**src/rtl/lut_config_writer.sv**
```systemverilog
// lut_config_writer: serialises configuration words bit by bit onto a cluster's shared LUTRAM write port.
// Define LUT_CFG_READBACK_EN to add a per-LUT readback verify sweep and a sticky cfg_error flag.
module lut_config_writer #(
  parameter int ZUMA_LUT_SIZE = 6,
  parameter int NUM_LUTS = 8,
  parameter int WORD_W = 16
) (
  input  logic                     clk,
  input  logic                     rst_n,
  input  logic                     start,
  input  logic [WORD_W-1:0]        cfg_data,
  input  logic                     cfg_valid,
  output logic                     cfg_ready,
  output logic [ZUMA_LUT_SIZE-1:0] lut_a,
  output logic                     lut_d,
  output logic [NUM_LUTS-1:0]      lut_we,
`ifdef LUT_CFG_READBACK_EN
  output logic [ZUMA_LUT_SIZE-1:0] lut_dpra,
  input  logic [NUM_LUTS-1:0]      lut_dpo,
  output logic                     cfg_error,
`endif
  output logic                     busy,
  output logic                     done
);
  localparam int DEPTH = 1 << ZUMA_LUT_SIZE;
  localparam int LIW = NUM_LUTS > 1 ? $clog2(NUM_LUTS) : 1;
  localparam int WBW = WORD_W > 1 ? $clog2(WORD_W) : 1;
  localparam int VW = ZUMA_LUT_SIZE + 1;
  typedef enum logic [2:0] {
    IDLE, LOAD, SHIFT,
`ifdef LUT_CFG_READBACK_EN
    VERIFY,
`endif
    DONE
  } state_t;
  state_t state_q, state_d;
  logic [ZUMA_LUT_SIZE-1:0] bit_addr_q, bit_addr_d, lut_a_q, lut_a_d;
  logic [LIW-1:0] lut_idx_q, lut_idx_d;
  logic [WBW-1:0] word_bit_q, word_bit_d;
  logic [WORD_W-1:0] shreg_q, shreg_d;
  logic [NUM_LUTS-1:0] lut_we_q, lut_we_d;
  logic cfg_ready_q, cfg_ready_d, lut_d_q, lut_d_d, busy_q, busy_d, done_q, done_d;
  logic last_bit, last_lut, word_end;
`ifdef LUT_CFG_READBACK_EN
  logic [DEPTH-1:0] shadow_q, shadow_d;
  logic [VW-1:0] vcnt_q, vcnt_d;
  logic [ZUMA_LUT_SIZE-1:0] lut_dpra_q, lut_dpra_d, rd_idx;
  logic error_q, error_d;
`endif
  always_comb begin
    state_d = state_q;
    bit_addr_d = bit_addr_q;
    lut_idx_d = lut_idx_q;
    word_bit_d = word_bit_q;
    shreg_d = shreg_q;
    last_bit = bit_addr_q == ZUMA_LUT_SIZE'(DEPTH - 1);
    last_lut = lut_idx_q == LIW'(NUM_LUTS - 1);
    word_end = word_bit_q == WBW'(WORD_W - 1);
`ifdef LUT_CFG_READBACK_EN
    shadow_d = shadow_q;
    vcnt_d = vcnt_q;
    error_d = error_q;
    rd_idx = ZUMA_LUT_SIZE'(vcnt_q - VW'(1));
`endif
    case (state_q)
      IDLE, DONE: if (start) begin
        state_d = LOAD;
        bit_addr_d = '0;
        lut_idx_d = '0;
        word_bit_d = '0;
        shreg_d = '0;
`ifdef LUT_CFG_READBACK_EN
        vcnt_d = '0;
        error_d = 1'b0;
`endif
      end
      LOAD: if (cfg_valid && cfg_ready_q) begin
        state_d = SHIFT;
        shreg_d = cfg_data;
      end
      SHIFT: begin
        shreg_d = shreg_q >> 1;
        bit_addr_d = bit_addr_q + ZUMA_LUT_SIZE'(1);
        word_bit_d = word_bit_q + WBW'(1);
`ifdef LUT_CFG_READBACK_EN
        shadow_d[bit_addr_q] = shreg_q[0];
        if (word_end) state_d = last_bit ? VERIFY : LOAD;
`else
        if (last_bit) lut_idx_d = last_lut ? '0 : lut_idx_q + LIW'(1);
        if (word_end) state_d = (last_bit && last_lut) ? DONE : LOAD;
`endif
      end
`ifdef LUT_CFG_READBACK_EN
      // Read data lags the presented address by one cycle, hence the extra sweep cycle.
      VERIFY: begin
        vcnt_d = vcnt_q + VW'(1);
        if (vcnt_q != '0 && lut_dpo[lut_idx_q] != shadow_q[rd_idx]) error_d = 1'b1;
        if (vcnt_q == VW'(DEPTH)) begin
          vcnt_d = '0;
          state_d = last_lut ? DONE : LOAD;
          lut_idx_d = last_lut ? '0 : lut_idx_q + LIW'(1);
        end
      end
`endif
      default: state_d = IDLE;
    endcase
    cfg_ready_d = state_d == LOAD;
    lut_we_d = state_d == SHIFT ? NUM_LUTS'(1) << lut_idx_d : '0;
    lut_a_d = bit_addr_d;
    lut_d_d = shreg_d[0];
    busy_d = state_d != IDLE && state_d != DONE;
    done_d = state_d == DONE;
`ifdef LUT_CFG_READBACK_EN
    lut_dpra_d = vcnt_d[ZUMA_LUT_SIZE-1:0];
`endif
  end
  always_ff @(posedge clk or negedge rst_n)
    if (!rst_n) begin
      state_q <= IDLE;
      bit_addr_q <= '0;
      lut_idx_q <= '0;
      word_bit_q <= '0;
      shreg_q <= '0;
      cfg_ready_q <= 1'b0;
      lut_we_q <= '0;
      lut_a_q <= '0;
      lut_d_q <= 1'b0;
      busy_q <= 1'b0;
      done_q <= 1'b0;
`ifdef LUT_CFG_READBACK_EN
      shadow_q <= '0;
      vcnt_q <= '0;
      lut_dpra_q <= '0;
      error_q <= 1'b0;
`endif
    end else begin
      state_q <= state_d;
      bit_addr_q <= bit_addr_d;
      lut_idx_q <= lut_idx_d;
      word_bit_q <= word_bit_d;
      shreg_q <= shreg_d;
      cfg_ready_q <= cfg_ready_d;
      lut_we_q <= lut_we_d;
      lut_a_q <= lut_a_d;
      lut_d_q <= lut_d_d;
      busy_q <= busy_d;
      done_q <= done_d;
`ifdef LUT_CFG_READBACK_EN
      shadow_q <= shadow_d;
      vcnt_q <= vcnt_d;
      lut_dpra_q <= lut_dpra_d;
      error_q <= error_d;
`endif
    end
  assign cfg_ready = cfg_ready_q;
  assign lut_we = lut_we_q;
  assign lut_a = lut_a_q;
  assign lut_d = lut_d_q;
  assign busy = busy_q;
  assign done = done_q;
`ifdef LUT_CFG_READBACK_EN
  assign lut_dpra = lut_dpra_q;
  assign cfg_error = error_q;
`endif
endmodule
```
**config.mk**
```make
export PLATFORM = ihp-sg13g2
export DESIGN_NAME = lut_config_writer
export DESIGN_NICKNAME = d
export VERILOG_FILES = /design/src/rtl/lut_config_writer.sv
export SDC_FILE = /design/constraint.sdc
export NUM_CORES = 1
export LEC_CHECK = 0
export ABC_CLOCK_PERIOD_IN_PS = 1300
export BUFFER_PORTS_ARGS = -buffer_cell sg13g2_buf_4
export CAP_MARGIN = 20
export CELL_PAD_IN_SITES_DETAIL_PLACEMENT = 1
export CELL_PAD_IN_SITES_GLOBAL_PLACEMENT = 1
export CORE_MARGIN = 35
export CORE_UTILIZATION = 44
export CTS_CLUSTER_DIAMETER = 200
export DETAILED_ROUTE_END_ITERATION = 16
export PLACE_DENSITY_LB_ADDON = 0.1
export SETUP_SLACK_MARGIN = 0.15
export SYNTH_ARGS = -nofsm -noshare
export SYNTH_HDL_FRONTEND = slang
export SYNTH_SLANG_ARGS = --single-unit
```
**constraint.sdc**
```tcl
create_clock -name clk -period 1.3 [get_ports clk]
set_clock_uncertainty 0.1 [all_clocks]
set_input_delay 0.26 -clock clk [delete_from_list [all_inputs] [get_ports clk]]
set_output_delay 0.26 -clock clk [all_outputs]
set_load 0.02 [all_outputs]
```
**ihp-sg13g2_excerpts/config.mk**
```make
# Excerpt of ihp-sg13g2/config.mk
# A value set with ?= is a default, which the design's own settings replace.
export DONT_USE_CELLS += \
sg13g2_lgcp_1 \
sg13g2_sighold \
sg13g2_slgcp_1 \
sg13g2_dfrbp_2
export CORE_MARGIN ?= 17.5
export PLACE_DENSITY ?= 0.65
export MIN_ROUTING_LAYER    ?= Metal2
export MAX_ROUTING_LAYER    ?= Metal5
```
**ihp-sg13g2_excerpts/tech.lef**
```lef
# Excerpt of ihp-sg13g2/lef/sg13g2_tech.lef
LAYER Metal1
  TYPE ROUTING ;
  DIRECTION HORIZONTAL ;
  PITCH 0.42 ;
  WIDTH 0.16 ;
END Metal1
LAYER Metal2
  TYPE ROUTING ;
  DIRECTION VERTICAL ;
  PITCH 0.48 ;
  WIDTH 0.20 ;
END Metal2
LAYER Metal3
  TYPE ROUTING ;
  DIRECTION HORIZONTAL ;
  PITCH 0.42 ;
  WIDTH 0.20 ;
END Metal3
LAYER Metal4
  TYPE ROUTING ;
  DIRECTION VERTICAL ;
  PITCH 0.48 ;
  WIDTH 0.20 ;
END Metal4
LAYER Metal5
  TYPE ROUTING ;
  DIRECTION HORIZONTAL ;
  PITCH 0.42 ;
  WIDTH 0.20 ;
END Metal5
# Excerpt of ihp-sg13g2/lef/sg13g2_stdcell.lef
SITE CoreSite
  CLASS CORE ;
  SIZE 0.48 BY 3.78 ;
END CoreSite
```
**ihp-sg13g2_excerpts/setRC.tcl**
```tcl
# Excerpt of ihp-sg13g2/setRC.tcl
# kohm/um and pF/um, for estimates until the routed wires are extracted.
set_layer_rc -layer Metal2 -resistance 2.53519E-03 -capacitance 1.69121E-04
set_layer_rc -layer Metal3 -resistance 1.54329E-03 -capacitance 1.82832E-04
set_layer_rc -layer Metal4 -resistance 6.31424E-04 -capacitance 1.66454E-04
set_layer_rc -layer Metal5 -resistance 6.84051E-04 -capacitance 8.57431E-05
set_wire_rc -signal -resistance 2.07259E-03 -capacitance 1.73072E-04
set_wire_rc -clock -resistance 2.48603E-03 -capacitance 1.44812E-04
```
**ihp-sg13g2_excerpts/cells.lib**
```liberty
/* Parts of the Liberty data used for synthesis and timing (excerpt, values as in the source).
   Cells: for some kinds of gate, the type with the most instances after synthesis of the first run.
   Some cells of the worst setup path after layout of the first run are included. Some of that
   path's arcs have their delay table, in full. Of an arc's conditions, only those that set its
   delay on the path are kept. Everything else is left out. */
/* ihp-sg13g2/lib/sg13g2_stdcell_typ_1p20V_25C.lib */
library (sg13g2_stdcell_typ_1p20V_25C) {
  delay_model : table_lookup;
  capacitive_load_unit (1,pf);
  leakage_power_unit : "1pW";
  time_unit : "1ns";
  voltage_unit : "1V";
  nom_temperature : 25;
  nom_voltage : 1.2;
  operating_conditions (sg13g2_stdcell_typ_1p20V_25C) {
    process : 1;
    temperature : 25;
    voltage : 1.2;
  }
  lu_table_template (TIMING_DELAY_7x7ds1) {
    variable_1 : input_net_transition;
    variable_2 : total_output_net_capacitance;
  }
  cell (sg13g2_a221oi_1) {
    area : 14.5152;
    pin (Y) {
      direction : "output";
      function : "!((A1*A2)+(B1*B2)+C1)";
      timing () {
        related_pin : "C1";
        timing_sense : negative_unate;
        timing_type : combinational;
        when : "(!A1 * !A2 * B1 * !B2)";
        cell_rise (TIMING_DELAY_7x7ds1) {
          index_1 ("0.0186, 0.0966, 0.174, 0.3294, 0.6408, 1.263, 2.5074");
          index_2 ("0.001, 0.0234, 0.039, 0.0648, 0.108, 0.18, 0.3");
          values ( \
            "0.0608354, 0.227885, 0.341697, 0.529318, 0.843513, 1.36626, 2.23792", \
            "0.0892334, 0.26018, 0.37449, 0.563122, 0.87719, 1.40026, 2.27207", \
            "0.109292, 0.292247, 0.406441, 0.594483, 0.909389, 1.43285, 2.30499", \
            "0.137198, 0.353747, 0.473468, 0.66322, 0.977477, 1.50082, 2.3732", \
            "0.175883, 0.451569, 0.591102, 0.796462, 1.11776, 1.64131, 2.51338", \
            "0.228116, 0.588272, 0.763505, 1.01112, 1.37087, 1.91693, 2.78838", \
            "0.29925, 0.771963, 1.00366, 1.3207, 1.76815, 2.39893, 3.33436" \
          );
        }
      }
    }
    pin (A1) {
      direction : "input";
      capacitance : 0.00296655;
      rise_capacitance : 0.00294125;
      fall_capacitance : 0.00299185;
    }
    pin (A2) {
      direction : "input";
      capacitance : 0.00300247;
      rise_capacitance : 0.00305076;
      fall_capacitance : 0.00295419;
    }
    pin (B1) {
      direction : "input";
      capacitance : 0.00292453;
      rise_capacitance : 0.00291621;
      fall_capacitance : 0.00293285;
    }
    pin (B2) {
      direction : "input";
      capacitance : 0.00302059;
      rise_capacitance : 0.00308525;
      fall_capacitance : 0.00295594;
    }
    pin (C1) {
      direction : "input";
      capacitance : 0.0028559;
      rise_capacitance : 0.00293337;
      fall_capacitance : 0.00277843;
    }
  }
  cell (sg13g2_and3_1) {
    area : 12.7008;
    pin (X) {
      direction : "output";
      function : "(A*B*C)";
      timing () {
        related_pin : "C";
        timing_sense : positive_unate;
        timing_type : combinational;
        cell_rise (TIMING_DELAY_7x7ds1) {
          index_1 ("0.0186, 0.0966, 0.174, 0.3294, 0.6408, 1.263, 2.5074");
          index_2 ("0.001, 0.0234, 0.039, 0.0648, 0.108, 0.18, 0.3");
          values ( \
            "0.102966, 0.178324, 0.22243, 0.294124, 0.413739, 0.612853, 0.944214", \
            "0.132, 0.208011, 0.252019, 0.323793, 0.443281, 0.642261, 0.973695", \
            "0.152779, 0.230248, 0.274508, 0.346346, 0.466001, 0.665074, 0.997022", \
            "0.18448, 0.264937, 0.309197, 0.381143, 0.500783, 0.699853, 1.03113", \
            "0.230182, 0.31692, 0.361601, 0.433694, 0.553215, 0.752401, 1.08406", \
            "0.288852, 0.39, 0.4359, 0.508476, 0.62829, 0.827051, 1.15799", \
            "0.366046, 0.489932, 0.541633, 0.617824, 0.73948, 0.938305, 1.27002" \
          );
        }
      }
    }
    pin (A) {
      direction : "input";
      capacitance : 0.00253572;
      rise_capacitance : 0.0025286;
      fall_capacitance : 0.00254283;
    }
    pin (B) {
      direction : "input";
      capacitance : 0.00251441;
      rise_capacitance : 0.00255653;
      fall_capacitance : 0.00247229;
    }
    pin (C) {
      direction : "input";
      capacitance : 0.00252248;
      rise_capacitance : 0.00257661;
      fall_capacitance : 0.00246835;
    }
  }
  cell (sg13g2_dfrbpq_1) {
    area : 48.9888;
    cell_leakage_power : 510.516;
    pin (Q) {
      direction : "output";
      function : "IQ";
    }
    pin (CLK) {
      direction : "input";
      capacitance : 0.00276968;
      rise_capacitance : 0.00296935;
      fall_capacitance : 0.00253673;
    }
    pin (D) {
      direction : "input";
      capacitance : 0.00141962;
      rise_capacitance : 0.00140953;
      fall_capacitance : 0.00142972;
    }
    pin (RESET_B) {
      direction : "input";
      capacitance : 0.00508666;
      rise_capacitance : 0.00509659;
      fall_capacitance : 0.00507838;
    }
    ff (IQ,IQN) {
      clear : "RESET_B'";
      clocked_on : "CLK";
      next_state : "D";
    }
  }
  cell (sg13g2_nand2_1) {
    area : 7.2576;
    cell_leakage_power : 81.2456;
    pin (Y) {
      direction : "output";
      function : "!(A*B)";
    }
    pin (A) {
      direction : "input";
      capacitance : 0.00288593;
      rise_capacitance : 0.00292764;
      fall_capacitance : 0.00284422;
    }
    pin (B) {
      direction : "input";
      capacitance : 0.00297812;
      rise_capacitance : 0.00309603;
      fall_capacitance : 0.0028602;
    }
  }
  cell (sg13g2_o21ai_1) {
    area : 9.072;
    cell_leakage_power : 126.64;
    pin (Y) {
      direction : "output";
      function : "!((A1+A2)*B1)";
    }
    pin (A1) {
      direction : "input";
      capacitance : 0.00337155;
      rise_capacitance : 0.00346418;
      fall_capacitance : 0.00327892;
    }
    pin (A2) {
      direction : "input";
      capacitance : 0.0033406;
      rise_capacitance : 0.00352754;
      fall_capacitance : 0.00315366;
    }
    pin (B1) {
      direction : "input";
      capacitance : 0.00320963;
      rise_capacitance : 0.00329962;
      fall_capacitance : 0.00311964;
    }
  }
}
```
# After elaboration in Yosys (flattened, before gate mapping)
# Index checks and enable logic that the tools add are counted.
word_totals:
  reg_bits: 43
op_classes:
  n_addsub: 3
  n_eq_ne: 12
  n_shift: 1
  n_mux: 17
  reduce_logical: 10
ops:
  columns: ["operator", "n"]
  rows:
  - ["$pmux W16 S3", 1]
  - ["$mux W16", 2]
  - ["$mux W3", 6]
  - ["$eq A3 B2 Y1 const B", 4]
  - ["$pmux W6 S2", 1]
  - ["$pmux W3 S3", 1]
  - ["$mux W8", 1]
  - ["$pmux W4 S2", 1]
  - ["$shl A1 B3 Y8 const A", 1]
  - ["$add A6 B1 Y6 const B", 1]
  - ["$eq A3 B1 Y1 const B", 2]
  - ["$eq A6 B6 Y1 const B", 1]
  - ["$mux W6", 1]
  - ["$pmux W3 S2", 1]
  - ["$reduce_bool A3 Y1", 2]
  - ["$add A4 B1 Y4 const B", 1]
  - ["$eq A4 B4 Y1 const B", 1]
  - ["$mux W4", 1]
  - ["$ne A2 B2 Y1 const B", 2]
  - ["$add A3 B1 Y3 const B", 1]
  - ["$eq A3 B3 Y1 const B", 1]
  - ["$logic_and A1 B1 Y1", 3]
  - ["$logic_not A3 Y1", 1]
  - ["$ne A3 B2 Y1 const B", 1]
  - ["5 further kinds", 5]

# Depth between registers and ports, before layout
# Gate-level depths: netlist of the first run.
depth:
  depth_word: 7
  mapped_depth: 8

# Least setup slack after synthesis of the first run
# OpenSTA, ideal clock, no wires.
synth_timing:
  kind: "register -> register"
  start: "reg, netlist name lut_a[0]"
  end: "reg lut_we_q[1], in the netlist lut_we[1]"
  setup_time_ps: 120
  arrival_ps: 1039
  required_time_ps: 1080
  path_slack_ps: 41
  stages_incl_launch_ff: 6
  synth_period_minus_slack_ps: 1259
  path_cell_list: "dfrbpq_1 and4_1 buf_4 a21oi_1 a221oi_1 and3_1"
synth_rtl:
  columns: ["item", "line", "text"]
  rows:
  - ["to (signal assigned)", "143", "lut_we_q <= lut_we_d;"]
  - ["to (decl)", "41", "logic [NUM_LUTS-1:0] lut_we_q, lut_we_d;"]

# The excerpt's cells in the synthesized netlist of the first run
synth_cells_by_type:
  columns: ["cell_type", "n", "total_area_um2"]
  rows:
  - ["dfrbpq_1", 42, 2057.5]
  - ["o21ai_1", 31, 281.2]
  - ["nand2_1", 21, 152.4]
  - ["a221oi_1", 6, 87.1]
  - ["and3_1", 2, 25.4]
  - ["types not in the excerpt (24)", 103, 1031.7]
  - ["total", 205, 3635.4]

# Slew, load and delay along the final worst setup path of the first run
# Extracted parasitics: loads include the wires, and delays are computed at the effective capacitance, not at the whole load.
layout_path_start:
  kind: "register -> register"
  launch_clk_at_ns: 0.2256
layout_path_arcs:
  columns: ["cell_type", "arc", "edges", "wire_delay_in_ns", "in_slew_ns", "fanout", "output_load_pF", "cell_delay_ns"]
  rows:
  - ["dfrbpq_2", "CLK->Q", "rise->rise", 0.0000, 0.0430, 3, 0.0107, 0.1944]
  - ["and4_2", "D->X", "rise->rise", 0.0001, 0.0360, 6, 0.0283, 0.2328]
  - ["buf_2", "A->X", "rise->rise", 0.0008, 0.0908, 1, 0.0087, 0.1026]
  - ["a21oi_2", "A1->Y", "rise->fall", 0.0001, 0.0319, 2, 0.0070, 0.0539]
  - ["a221oi_1", "C1->Y", "fall->rise", 0.0000, 0.0416, 1, 0.0066, 0.1114]
  - ["buf_2", "A->X", "rise->rise", 0.0001, 0.1488, 7, 0.0296, 0.1547]
  - ["and3_1", "C->X", "rise->rise", 0.0005, 0.0724, 1, 0.0027, 0.1287]
layout_path_end:
  arrival_ns: 1.2058
  required_time_ns: 1.3112
  path_slack_ns: 0.1053

==> metrics.cfg, run 1 <==
[sta]
min_period_over_period_pct=91.90
rsz0062_at_grt=yes
holdWs_ps=120.5
fin_crit_ps=1195
drv_fanout=0
tightestPinTransition_ps=238.4
fmax_ghz=0.8371
slew-limit-headroom_pct=90.49
hold_viol_final=0
setup_viol_count_final=0
slew_violations=0
fin_ws_ps=105.3

[power]
ir_worst_vdd_uv=5614
leakagePower_uw=0.1800
power_density_nw_per_um2=893.4
power_uw=4534

[worst_setup_path]
crit_path_start_kind=register
setup.worst_path.end_class=register
required_ps=1310
worstSetupPathType=register to register
cp_data_arrival_time_ps=1210
crit_fanout=7

[route]
via_count=1997
wl_metal2_um=5496
avgRoutedWirePerCell_um=30.12
wirelength_um=9426
wl_metal3_um=3655
via_per_inst=6.380
drtIter0Drc=152
route.detailed.drc=0
dr_wl_metal4_um=275
antenna_left=0
drt_first_pass_iters=4

[die]
rows=23
dieArea_um2=25890
nWellTaps=0
die_y_um=160.9
ios=38
core_um2=7887
die_x_um=160.9
start_util_pct=46.10

[synthesis]
ys_top_cells_by_area=dfrbpq_1 57%, o21ai_1 7.7%, a22oi_1 5.4%
synth_simple_gate_area_share_pct=17.62
syn_area_um2=3636
syn_area_per_cell_um2=17.74
ys_top_cells_by_count=42 x dfrbpq_1, 31 x o21ai_1, 21 x nand2_1, 18 x a22oi_1, 9 x nand3_1
ys.flop_type=dfrbpq_1
synth_mux_area_share_pct=0.4991
yosys_warnings=1
ys_types=29
syn_inst=205
synth_comb_area_leader=compound AO/OA/AOI/OAI gates
yosysSeqAreaShare_pct=56.60
synth-compound-area-share_pct=19.85
yosysTopAreaCell=dfrbpq_1
synth_top_area_share_pct=56.60
mappedNetlistNets=225
synth_xor_area_share_pct=0.7986
yosysMostFrequentCell=dfrbpq_1
synth-seq-cells=42

[clock_network]
clkLatencyLatePin_ps=230
clk_pin_slew_ps=50
ctsHtreeMaxLevel=3
cts_num_sinks=42
cts.path.max_buffers=2
cts_hold_buf=0
cts_tree=built
cts_root_buffer=buf_4
cts_made_buffers=9

[placed_design]
pre_cts_ws_ps=-9.172
gp_congestion=0.4960
dp_hpwl_um=6803
io_buffers=37
dp.cells=264

[layout]
nets=328
areaGrowthSynthToFinish_pct=39.57
stdcell_count=313
antenna_cells=0
drive_above_1_share_pct=34.50

[grt]
antenna_found_initial=0
grt_pass1_vias=1967
grtUsageTotal_pct=4.592
grt_overflow=0
grt_max_degree=9
grt_pass1_wl_um=13500

[run_status]
status=completed

[job]
maxCapViolCount=0

[hold_path]
hp-class=input port to register

## final timing paths
path                                   start     endpoint  slack [ps]  depth (start not counted)
max in group asynchronous              rst_n   shreg_q[0]         650                          2
worst min-delay path            cfg_data[15]  shreg_q[15]         120                          3
min in group asynchronous              rst_n   shreg_q[7]         150                          1
worst max register to register      lut_a[3]    lut_we[3]         110                          6
worst max-delay path                lut_a[3]    lut_we[3]         110                          6
worst min register to register    shreg_q[0]   shreg_q[0]         190                          2
## stage by stage
step	utilization, %	area, um^2	TNS, ps
6_report	64.34	5075	0
2_1_floorplan	-	3658	0
3_5_place_dp	54.89	4329	-9.172
4_1_cts	58.96	4650	0
3_3_place_gp	54.89	4329	0
5_1_grt	64.34	5075	0
## layer usage
layer | vias up | GRT usage [%] | part of all wire (%)
Metal1 | 994 | - | -
Metal2 | 960 | 12.26 | 58
Metal3 | 43 | 6.559 | 39
Metal4 | 0 | 0.1694 | 2.9
Metal5 | - | 0 | 0
## where the power goes
part           switching [uW]  internal, uW
Clock                     307           277
Combinational             795           773
Sequential                151          2230
Total                    1250          3280
## what timing repair did
item                                    4_1_cts  5_1_grt
hold endpoints to repair                      0        0
pin swaps                                     8       12
resized for setup                            15       49
setup buffers                                16       17
endpoints found under the setup margin       31       33
cloned                                        0        0
## layout make-up
class                      count  area, um^2
multi-input combinational    142        1493
clock inverter                 6       32.66
timing repair buffer         105        1297
inverter                       8       43.55
clock buffer                  10       137.9
sequential                    42        2070
fill                         516        2812
## state kept, by name, summed over array words and instances (netlist names)
| signal | cells |
|---|---|
| busy | 1 |
| cfg_ready | 1 |
| done | 1 |
| lut_a | 6 |
| lut_idx_q | 3 |
| lut_we | 8 |
| shreg_q | 16 |
| state_q | 2 |
| word_bit_q | 4 |
## worst max-delay path, stage by stage, from the launching register on
cell      delay (ps)
dfrbpq_2         190
and4_2           230
buf_2            100
a21oi_2           50
a221oi_1         110
buf_2            150
and3_1           130
## layout by cell type, fill, tap and decap left out, types with 5 or more instances in the layout
cell	instances
a221oi_1	6
a22oi_1	18
buf_1	38
buf_8	8
inv_1	14
a21oi_1	5
dfrbpq_2	7
buf_4	50
nand2_2	10
a21o_1	7
nor2_1	6
dfrbpq_1	35
buf_2	17
nand3_1	9
nand2_1	11
o21ai_1	31
## kinds of logic (layout without fill, tap and decap cells)
family | Yosys count | after routing
AO/OA/AOI/OAI | 69 | 69
AND/OR/NAND/NOR | 70 | 70
buffers and inverters | 21 | 129
flip-flops | 42 | 42
multiplexers | 1 | 1
XOR/XNOR | 2 | 2
No activity file was read; power rests on OpenSTA's default activity.
==> inputs of run 2 (changes only) <==
ABC_AREA = 1   (was not set)
CORE_UTILIZATION = 43   (was 44)
GPL_ROUTABILITY_DRIVEN = 0   (was not set)
==> run 2 against run 1 <==
  * Non-clock buffer count fell by 25
  * Sequential share of layout area up 5.2 points
  * Synthesized cell count decreased by 6.8%
  * Design area down 11%
  * Combinational power fell by 25%
  * Clock power shrank 3%
  * Largest power group unchanged
==> metrics.cfg, run 2 <==
[worst_setup_path]
cp_data_arrival_time_ps=1280  ; +70 ps
required_ps=1310  ; about the same
crit_chain=nand2_2 -> nor2_2 -> nand3_1 -> nor2b_2 -> nand3_1 -> nand3_1 -> buf_1 -> nand2_2 -> nor2_1
cpMostUsedCell=nand3_1
crit_slowest_cell=dfrbpq_2
worstSetupPathType=register to register
setup.worst_path.end_class=register
crit_path_start_kind=register
cpPeakStageDelay_ps=200  ; -30 ps
critPathBufInv=1  ; -1
crit_family=simple AND/OR/NAND/NOR gates
crit_fanout=4  ; -3

[synthesis]
yosysMostFrequentCell=dfrbpq_1
yosysTopAreaCell=dfrbpq_1
syn_area_per_cell_um2=17.66  ; -0.44%
ys_types=25  ; -14%
syn_area_um2=3373  ; -7.2%
synth_top_area_share_pct=61.01  ; +4.4 points
syn_inst=191  ; -6.8%
ys_top_cells_by_count=42 x dfrbpq_1, 29 x nand2_1, 22 x o21ai_1, 15 x a22oi_1, 14 x nor2_1
yosysSeqAreaShare_pct=61.01  ; +4.4 points
yosys_warnings=1  ; unchanged
ys_top_cells_by_area=dfrbpq_1 61%, nand2_1 6.2%, o21ai_1 5.9%
ys.flop_type=dfrbpq_1
synth-seq-cells=42  ; unchanged
mappedNetlistNets=211  ; -6.2%

[sta]
fmax_ghz=0.7845  ; -6.3%
fin_crit_ps=1275  ; +79.99 ps
tns_ps=0  ; unchanged
setup_viol_count_final=0  ; unchanged
rsz0062_at_grt=yes
hold_viol_final=0  ; unchanged
min_period_over_period_pct=98.05  ; +6.2 points
holdWs_ps=138.7  ; +18.18 ps
tightestPinTransition_ps=237.5  ; -0.9656 ps
drv_fanout=0  ; unchanged
slew-limit-headroom_pct=90.53  ; about the same
slew_violations=0  ; unchanged

[route]
drt_first_pass_iters=4  ; unchanged
antenna_left=0  ; unchanged
via_count=1611  ; -19%
wirelength_um=7769  ; -18%
avgRoutedWirePerCell_um=27.85  ; -7.5%
drtIter0Drc=93  ; -39%
via_per_inst=5.774  ; -9.5%
route.detailed.drc=0  ; unchanged

[power]
switchingPower_uw=1041  ; -17%
power_density_nw_per_um2=904.5  ; +1.2%
power_uw=4076  ; -10%
p_clk_share_pct=13.9  ; +1.0 points
ir_worst_vdd_uv=7441  ; +33%
combPwrFrac_pct=29.0  ; -5.6 points
seqPwrFrac_pct=57.0  ; +4.5 points
leakagePower_uw=0.1769  ; -1.7%
internal-power_uw=3036  ; -7.5%
p_sw_share_pct=25.53  ; -2.1 points

[die]
ios=38  ; unchanged
start_util_pct=45.92  ; -0.18 points
rows=22  ; -4.3%
die_y_um=158.6  ; -1.5%
nWellTaps=0  ; unchanged
core_um2=7345  ; -6.9%
die_x_um=158.6  ; -1.5%
dieArea_um2=25140  ; -2.9%

[layout]
nets=295  ; -10%
drive_above_1_share_pct=36.20  ; +1.7 points
areaGrowthSynthToFinish_pct=33.62
seq_area_um2=2072  ; about the same
final_core_util_pct=61.36  ; -3.0 points
multi_input_area_um2=1208  ; -19%
antenna_cells=0  ; unchanged
top_register=shreg_q
nFillCells=485  ; -6.0%
final_cell_mix=47 x buf_4, 34 x dfrbpq_1, 29 x buf_1, 23 x nand2_1, 22 x o21ai_1
final_common_cell=buf_4
stdcell_count=279  ; -11%
largest_reg_flops=16  ; unchanged

[clock_network]
cts_hold_buf=0  ; unchanged
clk_pin_slew_ps=50  ; about the same
cts_num_sinks=42  ; unchanged
cts.path.max_buffers=2  ; unchanged
cts_tree=built
cts_made_buffers=9  ; unchanged
ctsHtreeMaxLevel=3  ; unchanged
cts_root_buffer=buf_4
clkLatencyLatePin_ps=220  ; about the same

[grt]
grt_max_degree=9  ; unchanged
grt_pass1_vias=1673  ; -15%
grt_pass1_wl_um=11610  ; -14%
antenna_found_initial=0  ; unchanged
grt_overflow=0  ; unchanged
grtUsageTotal_pct=4.051  ; -0.54 points

[placed_design]
dp_hpwl_um=5877  ; -14%
dp.cells=240  ; -9.1%
io_buffers=37  ; unchanged

[hold_path]
hp-class=input port to async pin

[run_status]
status=completed

[job]
maxCapViolCount=0  ; unchanged

-- run 2: cell types whose count changed after synthesis, moves of 6 or more --
cell      previous run  this run
o21ai_1             31        22
nand2_1             21        29
a221oi_1             6         0
a21o_1               7         1
nor2_1               7        14
nand2_2              0         7
-- run 2: area by class of cell --
cell class              instances  share of cell area (%)
clock buffers                   9                   2.899
multi-input cells             127                   26.81
clock inverters                 6                  0.7246
repair buffers                 80                   21.46
flip-flops and latches         42                   45.97
inverters                      15                   2.134
-- run 2: routing by layer --
| layer | routed length [um] | up-vias | part of all wire (%) | track usage [%] |
|---|---|---|---|---|
| Metal5 | 0 | - | 0 | 0 |
| Metal3 | 3169 | 4 | 41 | 5.971 |
| Metal2 | 4555 | 754 | 59 | 10.73 |
| Metal4 | 44 | 0 | 0.57 | 0 |
| Metal1 | - | 853 | - | - |
-- run 2: timing repair --
action,CTS,global route
cloned,0,0
endpoints found under the setup margin,30,35
pin swaps,8,14
setup buffers,15,9
gates resized for setup,21,14
-- run 2: final timing paths --
path / from / endpoint / slack (ps) / depth (start not counted)
worst max-delay path: lut_a[0] / lut_we[1] / 30 / 9
worst min-delay path: rst_n / lut_we[1] / 140 / 1
worst max register to register: lut_a[0] / lut_we[1] / 30 / 9
worst min register to register: shreg_q[9] / shreg_q[9] / 200 / 2
max in group asynchronous: rst_n / word_bit_q[1] / 620 / 3
min in group clk: cfg_data[5] / shreg_q[5] / 170 / 3
-- run 2: cell families (layout without fill, tap and decap cells) --
kind of cell,count (synthesis),in the layout,synth area share [%]
xor+xnor,2,2,0.8608
buf+inv,22,110,4.627
flops,42,42,61.01
simple gates,75,75,18.99
compound gates,50,50,14.51
-- run 2: stage by stage --
stage | area, um^2 | setup slack (ps)
after floorplan | 3378 | 151.3
after global placement | 3997 | 43.49
after detailed placement | 3997 | -23.60
after CTS | 4360 | 5.154
after global routing | 4507 | -76.09
final | 4507 | 25.35
-- run 2: worst reg2reg max path: cells and delay by family, from the launching register on --
kind,cells,stage delay (ps)
buffers and inverters,1,100
DFF,1,200
and+or+nand+nor,8,760
-- run 2: power groups by stage --
stage                     sequential [uW]  clock (uW)  combinational (uW)
after floorplan                      2360           0                 524
after global placement               2330           0                 877
after detailed placement             2340           0                 915
after CTS                            2320         586                1080
after global routing                 2340         634                1290
final                                2320         568                1180
